Note: the PDK is modified. The flow below ran on ASAP7 with modified .lib files, in which the cells' delays, pin capacitances and power were randomly rescaled. The results are therefore not those of the original ASAP7. The other PDK files (.lef, .gds, wire RC) are unchanged.

==> src/rtl/target_rx.sv <==
// DDR receive datapath for the target: deserialises preamble, data bytes, parity, CRC token and CRC value.
// Define TARGET_RX_CRC_CHECK_EN to flag mismatches between the received CRC value and the CRC engine.
module target_rx (
    input  logic       i_sys_clk,
    input  logic       i_sys_rst,
    input  logic       i_sclgen_scl_pos_edge,
    input  logic       i_sclgen_scl_neg_edge,
    input  logic       i_sdahnd_tgt_serial_data,
    input  logic       i_ddrccc_rx_en,
    input  logic [2:0] i_ddrccc_rx_mode,
    input  logic [4:0] i_crc_crc_value,
    output logic       o_ddrccc_rx_mode_done,
    output logic       o_ddrccc_pre,
    output logic       o_ddrccc_error,
    output logic       o_regf_wr_en,
    output logic [7:0] o_regf_data,
    output logic       o_crc_en,
    output logic [7:0] o_crc_parallel_data
);

    localparam logic [2:0] ModePre  = 3'b000;
    localparam logic [2:0] ModeByte = 3'b011;
    localparam logic [2:0] ModePar  = 3'b110;
    localparam logic [2:0] ModeTok  = 3'b010;
    localparam logic [2:0] ModeCrc  = 3'b111;

    localparam logic [3:0] CrcToken = 4'b1100;

`ifdef TARGET_RX_CRC_CHECK_EN
    localparam bit CrcCheckEn = 1'b1;
`else
    localparam bit CrcCheckEn = 1'b0;
`endif

    logic [7:0]  shift_q, shift_d;
    logic [2:0]  bit_cnt_q, bit_cnt_d;
    logic [2:0]  mode_q;
    logic        byte_idx_q, byte_idx_d;
    logic [15:0] par_word_q, par_word_d;
    logic        done_q, done_d;
    logic        err_q, err_d;
    logic        wr_en_q, wr_en_d;
    logic        crc_en_q, crc_en_d;
    logic        pre_q, pre_d;
    logic [7:0]  data_q, data_d;
    logic [7:0]  crc_data_q, crc_data_d;

    logic        sda_edge;
    logic        mode_valid;
    logic        active;
    logic [2:0]  last_idx;
    logic [2:0]  cnt_eff;
    logic        last_bit;
    logic [7:0]  rx_byte;
    logic [1:0]  exp_par;

    always_comb begin
        sda_edge   = i_sclgen_scl_pos_edge | i_sclgen_scl_neg_edge;
        mode_valid = 1'b1;
        last_idx   = 3'd0;
        unique case (i_ddrccc_rx_mode)
            ModePre:  last_idx = 3'd0;
            ModeByte: last_idx = 3'd7;
            ModePar:  last_idx = 3'd1;
            ModeTok:  last_idx = 3'd3;
            ModeCrc:  last_idx = 3'd4;
            default:  mode_valid = 1'b0;
        endcase
        active   = i_ddrccc_rx_en & mode_valid;
        // A mode switch abandons any partially received field.
        cnt_eff  = (i_ddrccc_rx_mode != mode_q) ? 3'd0 : bit_cnt_q;
        last_bit = (cnt_eff == last_idx);
        rx_byte  = {shift_q[6:0], i_sdahnd_tgt_serial_data};
        exp_par  = {^(par_word_q & 16'hAAAA), ~^(par_word_q & 16'h5555)};
    end

    always_comb begin
        shift_d    = shift_q;
        bit_cnt_d  = bit_cnt_q;
        byte_idx_d = byte_idx_q;
        par_word_d = par_word_q;
        pre_d      = pre_q;
        data_d     = data_q;
        crc_data_d = crc_data_q;
        done_d     = 1'b0;
        err_d      = 1'b0;
        wr_en_d    = 1'b0;
        crc_en_d   = 1'b0;

        if (!active) begin
            bit_cnt_d = 3'd0;
        end else if (sda_edge) begin
            shift_d = rx_byte;
            if (last_bit) begin
                bit_cnt_d = 3'd0;
                done_d    = 1'b1;
                case (i_ddrccc_rx_mode)
                    ModePre: begin
                        pre_d      = i_sdahnd_tgt_serial_data;
                        byte_idx_d = 1'b0;
                    end
                    ModeByte: begin
                        data_d     = rx_byte;
                        crc_data_d = rx_byte;
                        wr_en_d    = 1'b1;
                        crc_en_d   = 1'b1;
                        if (byte_idx_q) par_word_d[7:0] = rx_byte;
                        else            par_word_d[15:8] = rx_byte;
                        byte_idx_d = ~byte_idx_q;
                    end
                    ModePar: err_d = (rx_byte[1:0] != exp_par);
                    ModeTok: err_d = (rx_byte[3:0] != CrcToken);
                    ModeCrc: err_d = CrcCheckEn && (rx_byte[4:0] != i_crc_crc_value);
                    default: ;
                endcase
            end else begin
                bit_cnt_d = cnt_eff + 3'd1;
            end
        end else if (i_ddrccc_rx_mode != mode_q) begin
            bit_cnt_d = 3'd0;
        end
    end

    always_ff @(posedge i_sys_clk or negedge i_sys_rst) begin
        if (!i_sys_rst) begin
            shift_q    <= 8'd0;
            bit_cnt_q  <= 3'd0;
            mode_q     <= 3'd0;
            byte_idx_q <= 1'b0;
            par_word_q <= 16'd0;
            done_q     <= 1'b0;
            err_q      <= 1'b0;
            wr_en_q    <= 1'b0;
            crc_en_q   <= 1'b0;
            pre_q      <= 1'b0;
            data_q     <= 8'd0;
            crc_data_q <= 8'd0;
        end else begin
            shift_q    <= shift_d;
            bit_cnt_q  <= bit_cnt_d;
            mode_q     <= i_ddrccc_rx_mode;
            byte_idx_q <= byte_idx_d;
            par_word_q <= par_word_d;
            done_q     <= done_d;
            err_q      <= err_d;
            wr_en_q    <= wr_en_d;
            crc_en_q   <= crc_en_d;
            pre_q      <= pre_d;
            data_q     <= data_d;
            crc_data_q <= crc_data_d;
        end
    end

    assign o_ddrccc_rx_mode_done = done_q;
    assign o_ddrccc_error        = err_q;
    assign o_ddrccc_pre          = pre_q;
    assign o_regf_wr_en          = wr_en_q;
    assign o_regf_data           = data_q;
    assign o_crc_en              = crc_en_q;
    assign o_crc_parallel_data   = crc_data_q;

endmodule

==> config.mk <==
export PLATFORM = asap7
export DESIGN_NAME = target_rx
export DESIGN_NICKNAME = d
export VERILOG_FILES = /design/src/rtl/target_rx.sv
export SDC_FILE = /design/constraint.sdc
export NUM_CORES = 1
export LEC_CHECK = 0
export ABC_AREA = 1
export ABC_CLOCK_PERIOD_IN_PS = 140
export BC_NLDM_LIB_FILES = /design/modified/asap7sc7p5t_AO_RVT_FF_nldm_211120.lib /design/modified/asap7sc7p5t_INVBUF_RVT_FF_nldm_220122.lib /design/modified/asap7sc7p5t_OA_RVT_FF_nldm_211120.lib /design/modified/asap7sc7p5t_SIMPLE_RVT_FF_nldm_211120.lib /design/modified/asap7sc7p5t_SEQ_RVT_FF_nldm_220123.lib
export BUFFER_PORTS_ARGS = -buffer_cell BUFx4_ASAP7_75t_R
export CORE_MARGIN = 1
export CORE_UTILIZATION = 53
export CORNER = BC
export CTS_CLUSTER_DIAMETER = 10
export DETAILED_ROUTE_END_ITERATION = 7
export GPL_TIMING_DRIVEN = 1
export PLACE_DENSITY = 0.77
export SYNTH_ARGS = -nofsm -noshare
export SYNTH_HDL_FRONTEND = slang
export SYNTH_SLANG_ARGS = --single-unit
==> constraint.sdc <==
# times in ps, capacitances in fF
create_clock -name i_sys_clk -period 140 [get_ports i_sys_clk]
set_input_delay 7 -clock i_sys_clk [delete_from_list [all_inputs] [get_ports i_sys_clk]]
set_output_delay 7 -clock i_sys_clk [all_outputs]
set_load 5 [all_outputs]
==> asap7_excerpts/config.mk <==
# Excerpt of asap7/config.mk
# A value set with ?= is a default, which the design's own settings replace.
export DONT_USE_CELLS          = *x1p*_ASAP7* *xp*_ASAP7*
export DONT_USE_CELLS          += SDF* ICG*
export PLACE_DENSITY ?= 0.60
export MIN_ROUTING_LAYER       ?= M2
export MIN_CLK_ROUTING_LAYER   ?= M4
export MAX_ROUTING_LAYER       ?= M7
==> asap7_excerpts/tech.lef <==
# Excerpt of asap7/lef/asap7_tech_1x_201209.lef
LAYER M1
  TYPE ROUTING ;
  DIRECTION VERTICAL ;
  PITCH 0.036 ;
  WIDTH 0.018 ;
END M1
LAYER M2
  TYPE ROUTING ;
  DIRECTION HORIZONTAL ;
  WIDTH 0.018 ;
  PITCH 0.045 0.036 ;
END M2
LAYER M3
  TYPE ROUTING ;
  DIRECTION VERTICAL ;
  PITCH 0.036 ;
  WIDTH 0.018 ;
END M3
LAYER M4
  TYPE ROUTING ;
  DIRECTION HORIZONTAL ;
  PITCH 0.048 ;
  WIDTH 0.024 ;
END M4
LAYER M5
  TYPE ROUTING ;
  DIRECTION VERTICAL ;
  PITCH 0.048 ;
  WIDTH 0.024 ;
END M5
LAYER M6
  TYPE ROUTING ;
  DIRECTION HORIZONTAL ;
  PITCH 0.064 ;
  WIDTH 0.032 ;
END M6
LAYER M7
  TYPE ROUTING ;
  DIRECTION VERTICAL ;
  PITCH 0.064 ;
  WIDTH 0.032 ;
  TYPE ROUTING ;
  DIRECTION VERTICAL ;
END M7
# Excerpt of asap7/lef/asap7sc7p5t_28_R_1x_220121a.lef
SITE asap7sc7p5t
  CLASS CORE ;
  SIZE 0.054 BY 0.270 ;
END asap7sc7p5t
==> asap7_excerpts/setRC.tcl <==
# Excerpt of asap7/setRC.tcl
# kohm/um and fF/um, for estimates until the routed wires are extracted.
set_layer_rc -layer M2 -resistance 4.62311E-02 -capacitance 1.84542E-01
set_layer_rc -layer M3 -resistance 3.63251E-02 -capacitance 1.53955E-01
set_layer_rc -layer M4 -resistance 2.03083E-02 -capacitance 1.89434E-01
set_layer_rc -layer M5 -resistance 1.93005E-02 -capacitance 1.71593E-01
set_layer_rc -layer M6 -resistance 1.18619E-02 -capacitance 1.76146E-01
set_layer_rc -layer M7 -resistance 1.25311E-02 -capacitance 1.47030E-01
set_wire_rc -signal -resistance 3.23151E-02 -capacitance 1.73323E-01
set_wire_rc -clock -resistance 5.13971E-02 -capacitance 1.44549E-01
==> asap7_excerpts/modified/cells.lib <==
/* modified .lib (not the original values) */
/* An excerpt, not the whole library; the values are the modified ones that the flow read. Cells:
   for some kinds of gate, the type with the most total area after synthesis (run 1). It also covers
   part of the worst setup path after synthesis (run 1). Delay tables are given for some arcs of
   that path, cut to the rows and columns near its slews and loads. Further tables are examples,
   with their first few index points only. Units and nominal conditions, the same in each file, are
   given once. Everything else is left out. */
/* /design/modified/asap7sc7p5t_AO_RVT_FF_nldm_211120.lib (modified) */
library (asap7sc7p5t_AO_RVT_FF_nldm_211120) {
  delay_model : table_lookup;
  capacitive_load_unit (1,ff);
  leakage_power_unit : "1pW";
  time_unit : "1ps";
  voltage_unit : "1V";
  input_threshold_pct_fall : 50;
  input_threshold_pct_rise : 50;
  nom_voltage : 0.77;
  output_threshold_pct_fall : 50;
  output_threshold_pct_rise : 50;
  slew_lower_threshold_pct_fall : 10;
  slew_lower_threshold_pct_rise : 10;
  slew_upper_threshold_pct_fall : 90;
  slew_upper_threshold_pct_rise : 90;
  lu_table_template (delay_template_7x7_x1) {
    variable_1 : input_net_transition;
    variable_2 : total_output_net_capacitance;
  }
  cell (AO21x1_ASAP7_75t_R) {
    area : 0.08748;
    leakage_power () {
      value : 49.2091;
    }
    pin (Y) {
      direction : output;
      function : "(A1 * A2) + (B)";
      max_capacitance : 46.08;
      timing () {
        related_pin : "A1";
        timing_sense : positive_unate;
        timing_type : combinational;
        cell_rise (delay_template_7x7_x1) {
          index_1 ("5, 10");
          index_2 ("0.72, 1.44");
          values ( \
            "10.2136, 12.0977", \
            "10.9408, 12.8281" \
          );
        }
      }
    }
    pin (A1) {
      direction : input;
      capacitance : 0.675809;
      rise_capacitance : 0.675809;
      fall_capacitance : 0.666641;
    }
    pin (A2) {
      direction : input;
      capacitance : 0.691249;
      rise_capacitance : 0.691249;
      fall_capacitance : 0.691061;
    }
    pin (B) {
      direction : input;
      capacitance : 0.691565;
      rise_capacitance : 0.683232;
      fall_capacitance : 0.691565;
    }
  }
}
/* /design/modified/asap7sc7p5t_INVBUF_RVT_FF_nldm_220122.lib (modified) */
library (asap7sc7p5t_INVBUF_RVT_FF_nldm_211120) {
  lu_table_template (delay_template_7x7_x1) {
    variable_1 : input_net_transition;
    variable_2 : total_output_net_capacitance;
  }
  cell (BUFx2_ASAP7_75t_R) {
    area : 0.0729;
    leakage_power () {
      value : 62.6246;
    }
    pin (Y) {
      direction : output;
      function : "A";
      max_capacitance : 92.16;
    }
    pin (A) {
      direction : input;
      capacitance : 0.438552;
      rise_capacitance : 0.438552;
      fall_capacitance : 0.438297;
    }
  }
  cell (BUFx6f_ASAP7_75t_R) {
    area : 0.1458;
    pin (Y) {
      direction : output;
      function : "A";
      max_capacitance : 184.32;
      timing () {
        related_pin : "A";
        timing_sense : positive_unate;
        timing_type : combinational;
        cell_fall (delay_template_7x7_x1) {
          index_1 ("5, 10");
          index_2 ("5.76, 11.52, 23.04");
          values ( \
            "13.9576, 16.8354, 21.9404", \
            "15.7333, 18.6323, 23.727" \
          );
        }
      }
    }
    pin (A) {
      direction : input;
      capacitance : 1.0132;
      rise_capacitance : 1.0132;
      fall_capacitance : 1.01051;
    }
  }
  cell (INVx1_ASAP7_75t_R) {
    area : 0.04374;
    leakage_power () {
      value : 16.6343;
    }
    pin (Y) {
      direction : output;
      function : "!A";
      max_capacitance : 46.08;
      timing () {
        related_pin : "A";
        timing_sense : negative_unate;
        timing_type : combinational;
        cell_rise (delay_template_7x7_x1) {
          index_1 ("5, 10, 20");
          index_2 ("0.72, 1.44");
          values ( \
            "5.5599, 7.67398", \
            "7.14212, 9.4742", \
            "9.38125, 12.479" \
          );
        }
      }
    }
    pin (A) {
      direction : input;
      capacitance : 0.752088;
      rise_capacitance : 0.752046;
      fall_capacitance : 0.752088;
    }
  }
}
/* /design/modified/asap7sc7p5t_OA_RVT_FF_nldm_211120.lib (modified) */
library (asap7sc7p5t_OA_RVT_FF_nldm_211120) {
  lu_table_template (delay_template_7x7_x1) {
    variable_1 : input_net_transition;
    variable_2 : total_output_net_capacitance;
  }
  power_lut_template (power_template_7x7_x1) {
    variable_1 : input_transition_time;
    variable_2 : total_output_net_capacitance;
  }
  cell (OAI21x1_ASAP7_75t_R) {
    area : 0.11664;
    leakage_power () {
      value : 54.029;
    }
    pin (Y) {
      direction : output;
      function : "(!A1 * !A2) + (!B)";
      max_capacitance : 46.08;
      timing () {
        related_pin : "A2";
        timing_sense : negative_unate;
        timing_type : combinational;
        cell_rise (delay_template_7x7_x1) {
          index_1 ("5, 10");
          index_2 ("0.72, 1.44");
          values ( \
            "4.80217, 5.98525", \
            "5.54207, 6.74194" \
          );
        }
      }
      internal_power () {
        related_pin : "B";
        when : "(!A1 * A2)";
        rise_power (power_template_7x7_x1) {
          index_1 ("5, 10, 20");
          index_2 ("0.72, 1.44");
          values ( \
            "0.641113, 0.65351", \
            "0.626261, 0.633742", \
            "0.626439, 0.632116" \
          );
        }
      }
    }
    pin (A1) {
      direction : input;
      capacitance : 1.02854;
      rise_capacitance : 1.02854;
      fall_capacitance : 1.01668;
    }
    pin (A2) {
      direction : input;
      capacitance : 0.895504;
      rise_capacitance : 0.894416;
      fall_capacitance : 0.895504;
    }
    pin (B) {
      direction : input;
      capacitance : 1.14448;
      rise_capacitance : 1.14396;
      fall_capacitance : 1.14448;
    }
  }
}
/* /design/modified/asap7sc7p5t_SIMPLE_RVT_FF_nldm_211120.lib (modified) */
library (asap7sc7p5t_SIMPLE_RVT_FF_nldm_250407) {
  lu_table_template (delay_template_7x7) {
    variable_1 : input_net_transition;
    variable_2 : total_output_net_capacitance;
  }
  power_lut_template (power_template_7x7) {
    variable_1 : input_transition_time;
    variable_2 : total_output_net_capacitance;
  }
  cell (AND2x2_ASAP7_75t_R) {
    area : 0.08748;
    pin (Y) {
      direction : output;
      function : "(A * B)";
      max_capacitance : 92.16;
      timing () {
        related_pin : "A";
        timing_sense : positive_unate;
        timing_type : combinational;
        cell_rise (delay_template_7x7) {
          index_1 ("5, 10, 20, 40");
          index_2 ("1.44, 2.88, 5.76");
          values ( \
            "10.1153, 11.8473, 14.8351", \
            "10.7904, 12.5208, 15.5046", \
            "11.9954, 13.7349, 16.7276", \
            "13.7284, 15.5023, 18.5481" \
          );
        }
      }
    }
    pin (A) {
      direction : input;
      capacitance : 0.480698;
      rise_capacitance : 0.480698;
      fall_capacitance : 0.471101;
    }
    pin (B) {
      direction : input;
      capacitance : 0.490459;
      rise_capacitance : 0.489718;
      fall_capacitance : 0.490459;
    }
  }
  cell (AND3x1_ASAP7_75t_R) {
    area : 0.08748;
    cell_leakage_power : 38.6894;
    leakage_power () {
      value : 38.6894;
    }
    pin (Y) {
      direction : output;
      function : "(A * B * C)";
      max_capacitance : 46.08;
    }
    pin (A) {
      direction : input;
      capacitance : 0.555324;
      rise_capacitance : 0.554559;
      fall_capacitance : 0.555324;
    }
    pin (B) {
      direction : input;
      capacitance : 0.52058;
      rise_capacitance : 0.52058;
      fall_capacitance : 0.511085;
    }
    pin (C) {
      direction : input;
      capacitance : 0.548604;
      rise_capacitance : 0.548604;
      fall_capacitance : 0.538456;
    }
  }
  cell (NAND2x1_ASAP7_75t_R) {
    area : 0.08748;
    cell_leakage_power : 69.3717;
    leakage_power () {
      value : 69.3717;
    }
    pin (Y) {
      direction : output;
      function : "(!A) + (!B)";
      max_capacitance : 46.08;
    }
    pin (A) {
      direction : input;
      capacitance : 1.15451;
      rise_capacitance : 1.15451;
      fall_capacitance : 1.11848;
    }
    pin (B) {
      direction : input;
      capacitance : 1.15619;
      rise_capacitance : 1.15447;
      fall_capacitance : 1.15619;
    }
  }
  cell (NAND3x1_ASAP7_75t_R) {
    area : 0.16038;
    pin (Y) {
      direction : output;
      function : "(!A) + (!B) + (!C)";
      max_capacitance : 46.08;
      timing () {
        related_pin : "B";
        timing_sense : negative_unate;
        timing_type : combinational;
        cell_fall (delay_template_7x7) {
          index_1 ("10, 20, 40");
          index_2 ("1.44, 2.88, 5.76");
          values ( \
            "5.58456, 7.38222, 10.9143", \
            "6.48198, 8.54825, 12.2361", \
            "7.68254, 10.204, 14.4594" \
          );
        }
      }
    }
    pin (A) {
      direction : input;
      capacitance : 1.52013;
      rise_capacitance : 1.51541;
      fall_capacitance : 1.52013;
    }
    pin (B) {
      direction : input;
      capacitance : 1.4787;
      rise_capacitance : 1.4787;
      fall_capacitance : 1.43068;
    }
    pin (C) {
      direction : input;
      capacitance : 1.42675;
      rise_capacitance : 1.42675;
      fall_capacitance : 1.37357;
    }
  }
  cell (NOR2x1_ASAP7_75t_R) {
    area : 0.08748;
    cell_leakage_power : 22.019;
    leakage_power () {
      value : 22.019;
    }
    pin (Y) {
      direction : output;
      function : "(!A * !B)";
      max_capacitance : 46.08;
      timing () {
        related_pin : "A";
        timing_sense : negative_unate;
        timing_type : combinational;
        cell_rise (delay_template_7x7) {
          index_1 ("5, 10");
          index_2 ("0.72, 1.44");
          values ( \
            "8.23732, 10.5307", \
            "9.71692, 12.0835" \
          );
        }
      }
    }
    pin (A) {
      direction : input;
      capacitance : 1.19838;
      rise_capacitance : 1.15803;
      fall_capacitance : 1.19838;
    }
    pin (B) {
      direction : input;
      capacitance : 1.21461;
      rise_capacitance : 1.21461;
      fall_capacitance : 1.21245;
    }
  }
  cell (OR3x1_ASAP7_75t_R) {
    area : 0.08748;
    cell_leakage_power : 56.0612;
    leakage_power () {
      value : 56.0612;
    }
    pin (Y) {
      direction : output;
      function : "(A) + (B) + (C)";
      max_capacitance : 46.08;
    }
    pin (A) {
      direction : input;
      capacitance : 0.522956;
      rise_capacitance : 0.522956;
      fall_capacitance : 0.521974;
    }
    pin (B) {
      direction : input;
      capacitance : 0.49055;
      rise_capacitance : 0.481168;
      fall_capacitance : 0.49055;
    }
    pin (C) {
      direction : input;
      capacitance : 0.517014;
      rise_capacitance : 0.50653;
      fall_capacitance : 0.517014;
    }
  }
  cell (OR4x1_ASAP7_75t_R) {
    area : 0.10206;
    pin (Y) {
      direction : output;
      function : "(A) + (B) + (C) + (D)";
      max_capacitance : 46.08;
      timing () {
        related_pin : "B";
        timing_sense : positive_unate;
        timing_type : combinational;
        cell_fall (delay_template_7x7) {
          index_1 ("5, 10");
          index_2 ("0.72, 1.44");
          values ( \
            "17.3284, 19.433", \
            "18.0206, 20.1197" \
          );
        }
      }
    }
    pin (A) {
      direction : input;
      capacitance : 0.525544;
      rise_capacitance : 0.525544;
      fall_capacitance : 0.524304;
    }
    pin (B) {
      direction : input;
      capacitance : 0.490916;
      rise_capacitance : 0.481715;
      fall_capacitance : 0.490916;
    }
    pin (C) {
      direction : input;
      capacitance : 0.489867;
      rise_capacitance : 0.479733;
      fall_capacitance : 0.489867;
    }
    pin (D) {
      direction : input;
      capacitance : 0.504354;
      rise_capacitance : 0.493336;
      fall_capacitance : 0.504354;
    }
  }
  cell (TIEHIx1_ASAP7_75t_R) {
    area : 0.04374;
    cell_leakage_power : 0.56215;
    leakage_power () {
      value : 0.56215;
    }
    pin (H) {
      direction : output;
      function : "1";
    }
  }
  cell (XOR2x2_ASAP7_75t_R) {
    area : 0.16038;
    cell_leakage_power : 107.25;
    leakage_power () {
      value : 107.25;
    }
    pin (Y) {
      direction : output;
      function : "(A * !B) + (!A * B)";
      max_capacitance : 92.16;
      timing () {
        related_pin : "A";
        timing_sense : non_unate;
        timing_type : combinational;
        cell_rise (delay_template_7x7) {
          index_1 ("5, 10, 20");
          index_2 ("5.76, 11.52, 23.04");
          values ( \
            "18.953, 23.9436, 33.4803", \
            "19.8794, 24.8703, 34.4062", \
            "21.4901, 26.4823, 36.0224" \
          );
        }
      }
      internal_power () {
        related_pin : "B";
        rise_power (power_template_7x7) {
          index_1 ("5, 10");
          index_2 ("1.44, 2.88, 5.76");
          values ( \
            "2.37599, 2.4008, 2.44174", \
            "2.35349, 2.38332, 2.41572" \
          );
        }
      }
    }
    pin (A) {
      direction : input;
      capacitance : 0.786703;
      rise_capacitance : 0.725788;
      fall_capacitance : 0.786703;
    }
    pin (B) {
      direction : input;
      capacitance : 0.854575;
      rise_capacitance : 0.854575;
      fall_capacitance : 0.849408;
    }
  }
}
/* /design/modified/asap7sc7p5t_SEQ_RVT_FF_nldm_220123.lib (modified) */
library (asap7sc7p5t_SEQ_RVT_FF_nldm_220123) {
  lu_table_template (delay_template_7x7) {
    variable_1 : input_net_transition;
    variable_2 : total_output_net_capacitance;
  }
  power_lut_template (passive_power_template_7x1) {
    variable_1 : input_transition_time;
  }
  cell (DFFASRHQNx1_ASAP7_75t_R) {
    area : 0.37908;
    leakage_power () {
      value : 97.2422;
    }
    pin (QN) {
      direction : output;
      function : "IQN";
      max_capacitance : 46.08;
      timing () {
        related_pin : "CLK";
        timing_sense : non_unate;
        timing_type : rising_edge;
        cell_fall (delay_template_7x7) {
          index_1 ("5, 10, 20");
          index_2 ("0.72, 1.44");
          values ( \
            "25.5657, 28.3085", \
            "26.6382, 29.3845", \
            "28.5998, 31.3417" \
          );
        }
      }
    }
    pin (CLK) {
      direction : input;
      capacitance : 0.457868;
      rise_capacitance : 0.457868;
      fall_capacitance : 0.457692;
      internal_power () {
        when : "(!D * !RESETN * !SETN * !QN)";
        rise_power (passive_power_template_7x1) {
          index_1 ("5, 10, 20");
          values ( \
            "0.37464, 0.369219, 0.363969" \
          );
        }
      }
    }
    pin (D) {
      direction : input;
      capacitance : 0.56732;
      rise_capacitance : 0.56732;
      fall_capacitance : 0.564665;
    }
    pin (RESETN) {
      direction : input;
      capacitance : 0.730647;
      rise_capacitance : 0.730647;
      fall_capacitance : 0.728276;
    }
    pin (SETN) {
      direction : input;
      capacitance : 1.05966;
      rise_capacitance : 1.05752;
      fall_capacitance : 1.05966;
    }
    ff (IQN,IQNN) {
      clear : "!SETN";
      clocked_on : "CLK";
      next_state : "!D";
      preset : "!RESETN";
    }
  }
}
The following results are with the modified .lib, not the original.
== Word-level counts from Yosys, hierarchy flattened ==
Cells that the tools add are included.
Word-level totals
  register bits after elaboration: 42
  bits of input ports: 14
  output and inout bits: 21
  word-level logic and storage cells: 52
Operators by class
  add/subtract/negate cells: 1
  equality and inequality tests: 8
  multiplexer cells: 18
  bitwise operators: 3
  reductions and logical operators: 11
Operators with widths (number)
  $reduce_xnor A16 Y1: 1
  $reduce_xor A16 Y1: 1
  $mux W3: 4
  $pmux W3 S4: 1
  $reduce_and A4 Y1: 3
  $mux W1: 11
  $reduce_and A5 Y1: 2
  $eq A3 B2 Y1 const B: 2
  $eq A3 B3 Y1 const B: 2
  $reduce_or A5 Y1: 1
  $ne A4 B4 Y1 const B: 1
  $pmux W1 S2: 2
  $add A3 B1 Y3 const B: 1
  $eq A3 B3 Y1: 1
  $logic_not A3 Y1: 1
  $ne A3 B3 Y1: 1
  $ne A2 B2 Y1: 1
  $reduce_and A2 Y1: 1
  $reduce_bool A2 Y1: 1
  $and A1 B1 Y1: 1
  $not A1 Y1: 1
  $or A1 B1 Y1: 1

== Depth between registers and ports, before layout ==
Gate-level depths: netlist (run 1).
  word-level depth: 6
  gate-level depth with buffers: 11
  gate-level depth less buffers: 9

== Worst setup path before layout (run 1) ==
OpenSTA, ideal clock, no wires.
  kind: reg-to-reg
  from: reg mode_q[2]
  to: reg crc_data_q[1], in the netlist o_crc_parallel_data[1]
  setup time: 10.4 ps
  data arrival time: 129.1 ps
  required time: 129.6 ps
  path slack: 0.5 ps
  cell stages (with the launch flop): 10
  path buffers: 2
  period minus slack after synthesis: 139.5 ps
  cell sequence: DFFASRHQNx1 -> XOR2x2 -> NAND3x1 -> OAI21x1 -> AND2x2 -> NAND2x1 -> OR4x1 -> BUFx6f -> BUFx12f -> OAI21x1
On the way
  word-level cells in the longest chain between the ends: 4
RTL lines
  start, declared: RTL line 37  | logic [2:0] mode_q;
  start signal, assigned: RTL line 141  | mode_q <= i_ddrccc_rx_mode;
  $ne A3 B3 Y1: RTL line 71  | cnt_eff = (i_ddrccc_rx_mode != mode_q) ? 3'd0 : bit_cnt_q;
  $mux W3
  $eq A3 B3 Y1: RTL line 72  | last_bit = (cnt_eff == last_idx);
  $reduce_and A4 Y1 (no source line)
  end signal, assigned: RTL line 150  | crc_data_q <= crc_data_d;
  end, declared: RTL line 46  | logic [7:0] crc_data_q, crc_data_d;
No other way between the ends.
A chain may end at the register's enable or synchronous reset.

== Worst setup path after layout (run 1) ==
  from: reg mode_q[2]
  to: reg crc_data_q[4], in the netlist o_crc_parallel_data[4]
Same word-level chain as after synthesis.

== The excerpt's cells in the synthesized netlist (run 1) ==
Cells by type
  DFFASRHQNx1: number 42, area of all instances 15.921 um2
  OAI21x1: number 37, area of all instances 4.316 um2
  XOR2x2: number 16, area of all instances 2.566 um2
  NAND2x1: number 27, area of all instances 2.362 um2
  INVx1: number 45, area of all instances 1.968 um2
  BUFx2: number 13, area of all instances 0.948 um2
  AND3x1: number 10, area of all instances 0.875 um2
  AND2x2: number 8, area of all instances 0.700 um2
  AO21x1: number 6, area of all instances 0.525 um2
  NAND3x1: number 2, area of all instances 0.321 um2
  BUFx6f: number 2, area of all instances 0.292 um2
  OR3x1: number 2, area of all instances 0.175 um2
  OR4x1: number 1, area of all instances 0.102 um2
  NOR2x1: number 1, area of all instances 0.087 um2
  TIEHIx1: number 1, area of all instances 0.044 um2
  other types (16): number 30, area of all instances 4.666 um2
  total: number 243, area of all instances 35.867 um2

== Worst setup path after synthesis (run 1), arc by arc ==
OpenSTA, ideal clock, no wires.
Start of the path
  kind: reg-to-reg
  launch clock arrival: 0.0 ps
Arcs
  DFFASRHQNx1: arc CLK to QN, edges rise to fall, input transition 0.0 ps, fanout 1, output load 0.79 fF, arc delay 24.7 ps, output arrival 24.7 ps
  XOR2x2: arc A to Y, edges fall to rise, input transition 10.4 ps, fanout 4, output load 7.60 fF, arc delay 21.5 ps, output arrival 46.3 ps
  NAND3x1: arc B to Y, edges rise to fall, input transition 16.6 ps, fanout 3, output load 2.23 fF, arc delay 7.3 ps, output arrival 53.5 ps
  OAI21x1: arc A2 to Y, edges fall to rise, input transition 9.9 ps, fanout 2, output load 1.23 fF, arc delay 6.4 ps, output arrival 59.9 ps
  AND2x2: arc A to Y, edges rise to rise, input transition 10.1 ps, fanout 1, output load 1.15 fF, arc delay 10.5 ps, output arrival 70.4 ps
  NAND2x1: arc B to Y, edges rise to fall, input transition 5.5 ps, fanout 2, output load 1.03 fF, arc delay 3.6 ps, output arrival 74.0 ps
  OR4x1: arc B to Y, edges fall to fall, input transition 4.7 ps, fanout 1, output load 1.01 fF, arc delay 18.1 ps, output arrival 92.2 ps
  BUFx6f: arc A to Y, edges fall to fall, input transition 8.4 ps, fanout 6, output load 7.53 fF, arc delay 16.0 ps, output arrival 108.2 ps
  BUFx12f: arc A to Y, edges fall to fall, input transition 10.3 ps, fanout 10, output load 9.48 fF, arc delay 15.8 ps, output arrival 124.0 ps
  OAI21x1: arc A2 to Y, edges fall to rise, input transition 8.8 ps, fanout 1, output load 0.57 fF, arc delay 5.1 ps, output arrival 129.1 ps
At the end point
  data arrival time: 129.1 ps
  required time: 129.6 ps
  path slack: 0.5 ps

The following results are with the modified .lib, not the original.
==> results.yml, run 1 <==
run_status:
  outcome: "finished, violations left"
  violations: "setup timing"
clock_tree:
  cts_buffers: 5
  clkSinkCount: 42
  clkTransAtPathRegs_ps: 25
  htree_levels: 2
  clockRootBuffer: "BUFx2"
  clk_latency_ps: 39
  cts_buffer_depth: 2
  cts_tree: "done"
place:
  dp_hpwl_um: 402.8
  io_buffers: 29
  place_inst: 366
  gp_congestion: 0.5381
worst_setup_path:
  cp_slowest_cell: "DFFASRHQNx1"
  crit_required_ps: 170
  worstRegToRegCells: 8
  path_cells: "XOR2x2 -> NAND3x1 -> OAI21x1 -> AND2x2 -> NAND2x1 -> OR4x1 -> BUFx6f -> OAI21x1"
  cp_max_fo: 9
  crit_family: "simple AND/OR/NAND/NOR gates"
  worstPathArrival_ps: 173
  start_kind: "register"
  crit_top_cell: "OAI21x1"
  worstSetupEndpointType: "register"
  cp.depth: 8
  critPathKind: "register to register"
  cpPeakStageDelay_ps: 30
  critPathBufInv: 1
power_and_ir_drop:
  power.density_mw_per_mm2: 32250
  p_sw_mw: 0.4040
  p_sw_share_pct: 29.06
  clock_power_share_pct: 23.9
  finalPower_mw: 1.390
  power.internal_mw: 0.9861
  p_leak_nw: 15.10
  power_frac_seq_pct: 35.0
  vdd_drop_max_mv: 11.28
  p_comb_share_pct: 41.1
timing:
  finalClockSkew_ps: 3.224
  min_period_over_period_pct: 102.1
  layout_setup_ws_ps: -2.913
  hold_viol: 0
  hold_slack_ps: 3.541
  tightest_slew_ps: 80.11
  setup_viol: 15
  max_freq_ghz: 6.997
  period_minus_slack_ps: 142.9
  slew_viol_final: 0
  rsz0062_at_grt: "yes"
  slew_headroom_pct: 74.97
global_routing:
  grt_max_degree: 40
  grt_pass1_wl_um: 910
  grt_pass1_vias: 2021
  track_usage_pct: 6.881
  grt-ovfl-total: 0
cells_and_area:
  final_layout_size_suffix_gt1_share_pct: 31.69
  area_delta_synth_final_pct: 20.16
  n_fill_cell: 350
  post-route-util_pct: 65.25
  seq_area_sq_um: 15.92
  nets: 339
  antenna_cells: 0
  multi_input_area_sq_um: 15.54
  instances_no_fill: 385
yosys:
  syn_area_sq_um: 35.87
  ys_seq_area_share_pct: 44.39
  ys_top_cells_by_area: "DFFASRHQNx1 (44%), OAI21x1 (12%), XOR2x2 (7.2%)"
  synth.distinct_cells: 31
  syn_area_per_cell_sq_um: 0.1476
  synth_top_area_share_pct: 44.39
  syn_inst: 243
  yosysTopAreaCell: "DFFASRHQNx1"
  ys_warn_count: 1
  ys_seq_elements: 42
route:
  via_per_inst: 5.655
  drtIter0Drc: 33
  postRouteAntennaNets: 0
  wl_um: 534
  drt_pass1_iterations: 3
  wl_per_cell_um: 1.387
  drc: 0
  via_count: 2177
floorplanning:
  die_h_um: 10.23
  dieArea_sq_um: 104.6
  die_x_um: 10.23
  num_io_pins: 35
  core_sq_um: 66.05
  rows: 30
  initial_core_util_pct: 54.31
job:
  max-cap-violations: 0
worst_hold_path:
  hold_path_class: "primary input to register"
  min_path_cells: 3
==> final timing paths <==
check / startpoint / end / slack (ps)
setup / recovery: mode_q[2] / o_crc_parallel_data[4] / -3
hold / removal: i_ddrccc_rx_mode[2] / mode_q[2] / 4
setup reg to reg: mode_q[2] / o_crc_parallel_data[4] / -3
hold reg to reg: o_ddrccc_pre / o_ddrccc_pre / 26
max in group asynchronous: i_sys_rst / o_ddrccc_pre / 93
min in group asynchronous: i_sys_rst / o_ddrccc_error / 6
==> synth_stat cells <==
library cell,instances
XNOR2x2,4
NOR2x1,1
BUFx3,1
OAI21x1,37
INVx1,45
TIEHIx1,1
NAND2x2,3
BUFx2,13
AO21x1,6
BUFx4f,1
NAND2x1,27
INVx2,2
AND2x2,8
OA21x2,3
OA31x2,1
OR5x1,1
AND4x1,3
OR3x1,2
DFFASRHQNx1,42
AND2x4,1
BUFx16f,1
OR4x1,1
NAND3x1,2
XOR2x2,16
BUFx12f,2
BUFx6f,2
AO21x2,1
AND3x1,10
NAND3x2,2
AOI21x1,1
XOR2x1,3
==> cells by family (layout without fill, tap and decap cells) <==
family,after synthesis,count (layout),share of synthesized area [%]
AOI/OAI and AO/OA,49,49,15.57
DFF,42,42,44.39
xor gates and xnor gates,23,23,10.41
and+or+nand+nor,61,61,17.32
buffers and inverters,67,108,12.20
other,1,42,0.1220
==> area by class of cell <==
class / instances / share of cell area (%)
Timing Repair Buffer: 54 / 11.98
Tie cell: 42 / 4.263
Inverter: 47 / 4.838
Multi-Input combinational cell: 133 / 36.06
Tap cell: 60 / 4.060
Sequential cell: 42 / 36.94
Clock buffer: 7 / 1.861
==> registers in the layout (all words and copies together) (netlist names) <==
signal                 cells
shift_q                    7
o_crc_en                   1
mode_q                     3
bit_cnt_q                  3
o_crc_parallel_data        8
byte_idx_q                 1
o_ddrccc_rx_mode_done      1
o_ddrccc_pre               1
o_ddrccc_error             1
par_word_q                16
==> tightest hold or removal path: stages <==
cell and delay, ps:
BUFx2 11, BUFx4 20, BUFx2 15
==> power groups by stage <==
stage	clock network, mW	logic [mW]	registers (mW)
after floorplan	0	0.485	0.476
after global placement	0	0.558	0.499
after detailed placement	0	0.561	0.500
after CTS	0.334	0.573	0.488
after global routing	0.346	0.589	0.492
final	0.332	0.571	0.487
==> timing repair <==
action	CTS	global route
pin swaps	1	2
resized for setup	1	0
hold buffers	11	0
endpoints found under the setup margin	24	24
endpoints found under the hold margin	51	0
setup buffers	1	0
==> per-stage QoR <==
stage	area (sq um)	setup WS [ps]	TNS [ps]
floorplan	37.66	0.5057	0
global placement	41.39	-0.4835	-1.076
CTS	43.10	-1.831	-13.40
finish	43.10	-2.913	-21.38
detailed placement	41.39	-0.9064	-7.377
global route	43.10	-6.797	-99.36
==> metal layers <==
| metal | GRT usage [%] | vias to the layer above | wire length, um |
|---|---|---|---|
| M7 | 0 | - | 0 |
| M6 | 0 | 0 | 0 |
| M5 | 2.460 | 0 | 23 |
| M4 | 2.123 | 23 | 37 |
| M3 | 13.65 | 88 | 269 |
| M2 | 15.48 | 1215 | 204 |
| M1 | - | 851 | - |
==> placed cells by master (no fill, tap or decap), types with 2 or more instances in the layout <==
cell         count
INVx1           45
DFFASRHQNx1     42
TIEHIx1         42
OAI21x1         37
BUFx4           29
NAND2x1         27
XOR2x2          16
BUFx2           16
BUFx3           11
AND3x1          10
AND2x2           8
AO21x1           6
XNOR2x2          4
XOR2x1           3
OA21x2           3
NAND2x2          3
BUFx6f           3
NAND3x2          2
INVx2            2
NAND3x1          2
OR3x1            2
AND4x1           2
Power figures use the tool's default switching activity.
==> run 2: changes to the inputs <==
- ABC_AREA: 1 -> default
- CORE_UTILIZATION: 53 -> 52
- PLACE_DENSITY: 0.77 -> 0.76
The following results are with the modified .lib, not the original.
==> run 2 against run 1 <==
  * The flow still finishes with violations (setup timing)
  * First-iteration DRC count down 18%
  * Sequential cell count stayed put
  * Power fell by 18%
  * Cell count fell by 1.3%
  * Clock power up 29%
  * Clock skew is 0.54 ps higher
  * Maximum frequency fell by 8.4%
  * Non-clock buffer count grew 23
  * Critical endpoint is now par_word_q[8]
  * Via count rose by 6.6%
  * Synthesized cell count decreased by 12%
  * Critical path depth is 2 lower
==> results.yml, run 2 <==
run_status:
  outcome: "finished, violations left"
  violations: "setup timing"
floorplanning:
  num_io_pins: 35
  dieArea_sq_um: 99.90
  core_sq_um: 62.15
  initial_core_util_pct: 53.48
  rows: 29
  die_h_um: 9.995
  die_x_um: 9.995
global_routing:
  grt-ovfl-total: 0
  grt_pass1_wl_mm: 1.027
  track_usage_pct: 8.257
  grt_max_degree: 34
  grt_pass1_vias: 2161
timing:
  slew_viol_final: 0
  setup_tns_ps: -351.7
  slew_headroom_pct: 69.06
  hold_viol: 0
  hold_slack_ps: 2.137
  period_minus_slack_ps: 156.0
  setup_viol: 30
  layout_setup_ws_ps: -16.02
  tightest_slew_ps: 99.00
  max_freq_ghz: 6.409
  min_period_over_period_pct: 111.4
  finalClockSkew_ps: 3.761
  rsz0062_at_grt: "yes"
job:
  max-cap-violations: 0
yosys:
  synth_commonest_cells: "DFFASRHQNx1 (42), OA21x2 (31), INVx1 (24), NAND2x1 (21), XNOR2x2 (18)"
  synth_top_area_share_pct: 47.89
  syn_inst: 215
  synth-xor-area-share_pct: 11.67
  synth.distinct_cells: 29
  ys_async_sr_fraction_pct: 100.0
  synthSimpleGateAreaFrac_pct: 13.77
  synth_comb_area_leader: "compound AO/OA/AOI/OAI gates"
  syn_area_per_cell_sq_um: 0.1546
  ys_seq_area_share_pct: 47.89
  synthAdderAreaFrac_pct: 0
  synth_ff_type: "DFFASRHQNx1"
  ys_warn_count: 1
  synth-compound-area-share_pct: 17.24
  synth_most_common_cell: "DFFASRHQNx1"
  ys_seq_elements: 42
  syn_area_sq_um: 33.24
  yosysTopAreaCell: "DFFASRHQNx1"
  ys_top_cells_by_area: "DFFASRHQNx1 (48%), OA21x2 (9.5%), XNOR2x2 (8.7%)"
cells_and_area:
  fin_area_sq_um: 43.75
  post-route-util_pct: 70.40
  n_fill_cell: 296
  area_delta_synth_final_pct: 31.62
  antenna_cells: 0
  nets: 335
  final_layout_size_suffix_gt1_share_pct: 48.76
  final_cell_mix: "DFFASRHQNx1 (42), TIEHIx1 (42), OA21x2 (31)"
  largest_reg_flops: 16
  instances_no_fill: 380
  largest_register: "par_word_q"
power_and_ir_drop:
  power.density_mw_per_mm2: 26170
  p_leak_nw: 19.05
  finalPower_mw: 1.145
  vdd_drop_max_mv: 8.699
clock_tree:
  clk_latency_ps: 41
  clockRootBuffer: "BUFx2"
  htree_levels: 2
  cts_buffers: 5
  cts_tree: "done"
  cts_buffer_depth: 2
  clkTransAtPathRegs_ps: 29
  clkSinkCount: 42
place:
  place_area_sq_um: 40.07
  gp_congestion: 0.5260
  io_buffers: 29
  dp_hpwl_um: 402.3
  place_inst: 346
  place_ws_ps: -20.89
route:
  wl_per_cell_um: 1.684
  drtIter0Drc: 27
  wl_um: 640
  postRouteAntennaNets: 0
  drt_pass1_iterations: 3
  drc: 0
  via_count: 2320
  via_per_inst: 6.105
worst_setup_path:
  rrSetupSlack_ps: -16
  cp_slowest_cell: "OR5x2"
  endpoint: "par_word_q[8]"
  cp_max_fo: 8
  cpPeakStageDelay_ps: 32
  cp.depth: 6
  crit_required_ps: 173
  worstPathArrival_ps: 189
  critPathKind: "register to register"
  r2r_start: "mode_q[0]"
  worstRegToRegCells: 6
  path_cells: "XNOR2x2 -> OR4x1 -> OR5x2 -> AO211x2 -> NAND2x1 -> OA21x2"
  critPathBufInv: 0
  worstSetupEndpointType: "register"
  crit_start: "mode_q[0]"
  crit_family: "simple AND/OR/NAND/NOR gates"
  start_kind: "register"
  r2r-end: "par_word_q[8]"
worst_hold_path:
  min-delay-start: "i_ddrccc_rx_mode[0]"
  hold_path_class: "primary input to register"
run 2: area by class of cell:
class | count | area [sq um] | area share (%)
clock inverter | 1 | 0.08748 | 0.1999
tap | 58 | 1.691 | 3.865
inverter | 24 | 1.050 | 2.399
multi-input combinational | 129 | 14.83 | 33.89
sequential | 42 | 15.92 | 36.39
clock buffer | 7 | 1.006 | 2.299
timing repair buffer | 77 | 7.334 | 16.76
tie | 42 | 1.837 | 4.199
run 2: worst min-delay path by stage:
stage / to / depth (start not counted)
finish: mode_q[0] / 3
global route: mode_q[1] / 3
CTS: mode_q[2] / 3
detailed placement: par_word_q[15] / 1
global placement: par_word_q[15] / 1
floorplan: bit_cnt_q[0] / 0
run 2: repair_timing:
action                                  4_1_cts  5_1_grt
endpoints found under the setup margin       30       30
hold buffers                                 11        1
endpoints found under the hold margin        53        1
pin swaps                                    14        4
resized for setup                             6        0
cloned                                        4        0
setup buffers                                 9        1
run 2: kinds of logic after synthesis:
| logic type | count (synthesis) |
|---|---|
| xor+xnor | 24 |
| other cells | 1 |
| compound gates | 53 |
| simple gates | 48 |
| flops | 42 |
| buf+inv | 47 |
run 2: worst register-to-register path, delay by kind of cell, from the launching register on:
| family | cells | stage delay, ps |
|---|---|---|
| DFF | 1 | 31 |
| xor gates and xnor gates | 1 | 18 |
| AOI/OAI and AO/OA | 2 | 37 |
| and+or+nand+nor | 3 | 63 |
run 2: metal layers:
layer | global-route usage [%] | wire [um] | up-vias
M2 | 16.59 | 210 | 1301
M4 | 2.753 | 65 | 23
M5 | 2.399 | 20 | 0
M3 | 18.16 | 344 | 136
M7 | 0 | 0 | -
M6 | 0 | 0 | 0
M1 | - | - | 860
run 2: where the power goes:
group	internal, mW	switching (mW)	leakage, nW
Sequential	0.449	0.0300	2.64
Clock	0.277	0.150	0.660
Combinational	0.149	0.0899	15.8
==> run 3: changes to the inputs <==
- HOLD_SLACK_MARGIN: default -> 8.0
- SLEW_MARGIN: default -> 25
The following results are with the modified .lib, not the original.
==> run 3 against run 2 <==
  * The run still ends with setup timing unresolved
  * Worst setup slack worse by 0.29 ps
  * Combinational power about the same
  * First-iteration DRC count up 3.7%
  * Register-to-register slack about the same
  * Critical path depth unchanged
  * Hold slack better by 9.2 ps
  * Sequential cell count unchanged
  * Count of clock-buffer cells in the layout unchanged
  * Wire length up 0.31%
  * Critical path type unchanged
  * Largest cell class unchanged
==> results.yml, run 3 (synthesized netlist as in run 2, its figures left out) <==
floorplanning:
  num_io_pins: 35
  die_h_um: 9.995
  initial_core_util_pct: 53.48
  die_x_um: 9.995
  rows: 29
  dieArea_sq_um: 99.90
  core_sq_um: 62.15
worst_setup_path:
  crit_required_ps: 173
  cp_slowest_cell: "DFFASRHQNx1"
  rrSetupSlack_ps: -16
  start_kind: "register"
  critPathKind: "register to register"
  worstSetupEndpointType: "register"
  cpPeakStageDelay_ps: 35
  path_cells: "XNOR2x1 -> OR4x1 -> OR5x2 -> AO211x2 -> NAND2x1 -> OA21x2"
  crit_family: "simple AND/OR/NAND/NOR gates"
  critPathBufInv: 0
  cp_max_fo: 8
  worstPathArrival_ps: 189
power_and_ir_drop:
  p_sw_mw: 0.2711
  vdd_drop_max_mv: 8.702
  power_frac_seq_pct: 41.8
  power.internal_mw: 0.8758
  clock_power_share_pct: 37.3
  p_leak_nw: 19.08
  p_sw_share_pct: 23.64
  power.density_mw_per_mm2: 26170
  finalPower_mw: 1.147
  p_comb_share_pct: 20.9
cells_and_area:
  nets: 336
  n_fill_cell: 299
  post-route-util_pct: 70.51
  final_layout_size_suffix_gt1_share_pct: 48.92
  largest_register: "par_word_q"
  final_cell_mix: "DFFASRHQNx1 (42), TIEHIx1 (42), OA21x2 (31)"
  fin_area_sq_um: 43.83
  area_delta_synth_final_pct: 31.84
  antenna_cells: 0
  largest_reg_flops: 16
  instances_no_fill: 381
timing:
  hold_viol: 0
  finalClockSkew_ps: 3.408
  layout_setup_ws_ps: -16.32
  max_freq_ghz: 6.397
  hold_slack_ps: 11.37
  tightest_slew_ps: 141.9
  min_period_over_period_pct: 111.7
  setup_tns_ps: -342.6
  period_minus_slack_ps: 156.3
  rsz0062_at_grt: "yes"
  slew_viol_final: 0
  setup_viol: 30
  slew_headroom_pct: 55.67
route:
  wl_m3_um: 346
  wl_per_cell_um: 1.685
  drtIter0Drc: 28
  drt_pass1_iterations: 2
  via_per_inst: 6.034
  wl_m2_um: 210
  drc: 0
  postRouteAntennaNets: 0
  wl_m4_um: 66
  wl_um: 642
  via_count: 2299
run_status:
  outcome: "finished, violations left"
  violations: "setup timing"
clock_tree:
  htree_levels: 2
  clkSinkCount: 42
  cts_tree: "done"
  clockRootBuffer: "BUFx2"
  cts_buffers: 5
  cts_buffer_depth: 2
  clk_latency_ps: 41
  clkTransAtPathRegs_ps: 30
place:
  dp_hpwl_um: 402.3
  place_area_sq_um: 40.07
  io_buffers: 29
  place_ws_ps: -20.89
  place_inst: 346
  gp_congestion: 0.5260
worst_hold_path:
  hold_path_class: "primary input to register"
global_routing:
  grt_pass1_wl_mm: 1.033
  grt_max_degree: 43
  grt_pass1_vias: 2170
  grt-ovfl-total: 0
  track_usage_pct: 8.295
job:
  max-cap-violations: 0
[run 3: per-layer routing]
layer  up-vias  GRT usage, %  share of wire [%]
M7           -             0                  0
M5           0         2.399                3.0
M3         130         17.91                 54
M2        1285         17.17                 33
M6           0             0                  0
M1         862             -                  -
M4          22         2.671                 10
[run 3: power by group through the flow]
stage          clock (mW)  sequential [mW]  combinational [mW]
6_report            0.428            0.479               0.240
5_1_grt             0.441            0.481               0.248
4_1_cts             0.429            0.479               0.236
3_5_place_dp            0            0.492               0.219
3_3_place_gp            0            0.491               0.218
2_1_floorplan           0            0.482               0.178
[run 3: worst paths after layout]
path                                       start                     end  depth (start not counted)
max                                    mode_q[1]           par_word_q[8]                          6
min                        i_sclgen_scl_neg_edge            bit_cnt_q[1]                          5
max reg2reg                            mode_q[1]           par_word_q[8]                          6
min reg2reg                       par_word_q[15]          par_word_q[15]                          1
max in group asynchronous              i_sys_rst               mode_q[2]                          3
min in group asynchronous              i_sys_rst  o_crc_parallel_data[4]                          3
[run 3: layout make-up]
class                      count  area, sq um  share of cell area, %
sequential                    42        15.92                  36.33
clock buffer                   7        1.006                  2.295
multi-input combinational    129        14.83                  33.83
clock inverter                 1      0.08748                 0.1996
timing repair buffer          78        7.407                  16.90
tie                           42        1.837                  4.192
tap                           58        1.691                  3.859
inverter                      24        1.050                  2.395
[run 3: what timing repair did]
item / in CTS / in global routing
endpoints found under the hold margin: 56 / 0
pin swaps: 14 / 4
cloned: 4 / 0
endpoints found under the setup margin: 30 / 30
hold buffers: 13 / 0
setup buffers: 9 / 1
gates resized for setup: 6 / 0
[run 3: tightest hold or removal path, cell delays in order]
cell and delay (ps):
BUFx4 16, BUFx3 13, NOR2x1 14, OAI21x1 5, AND3x1 7
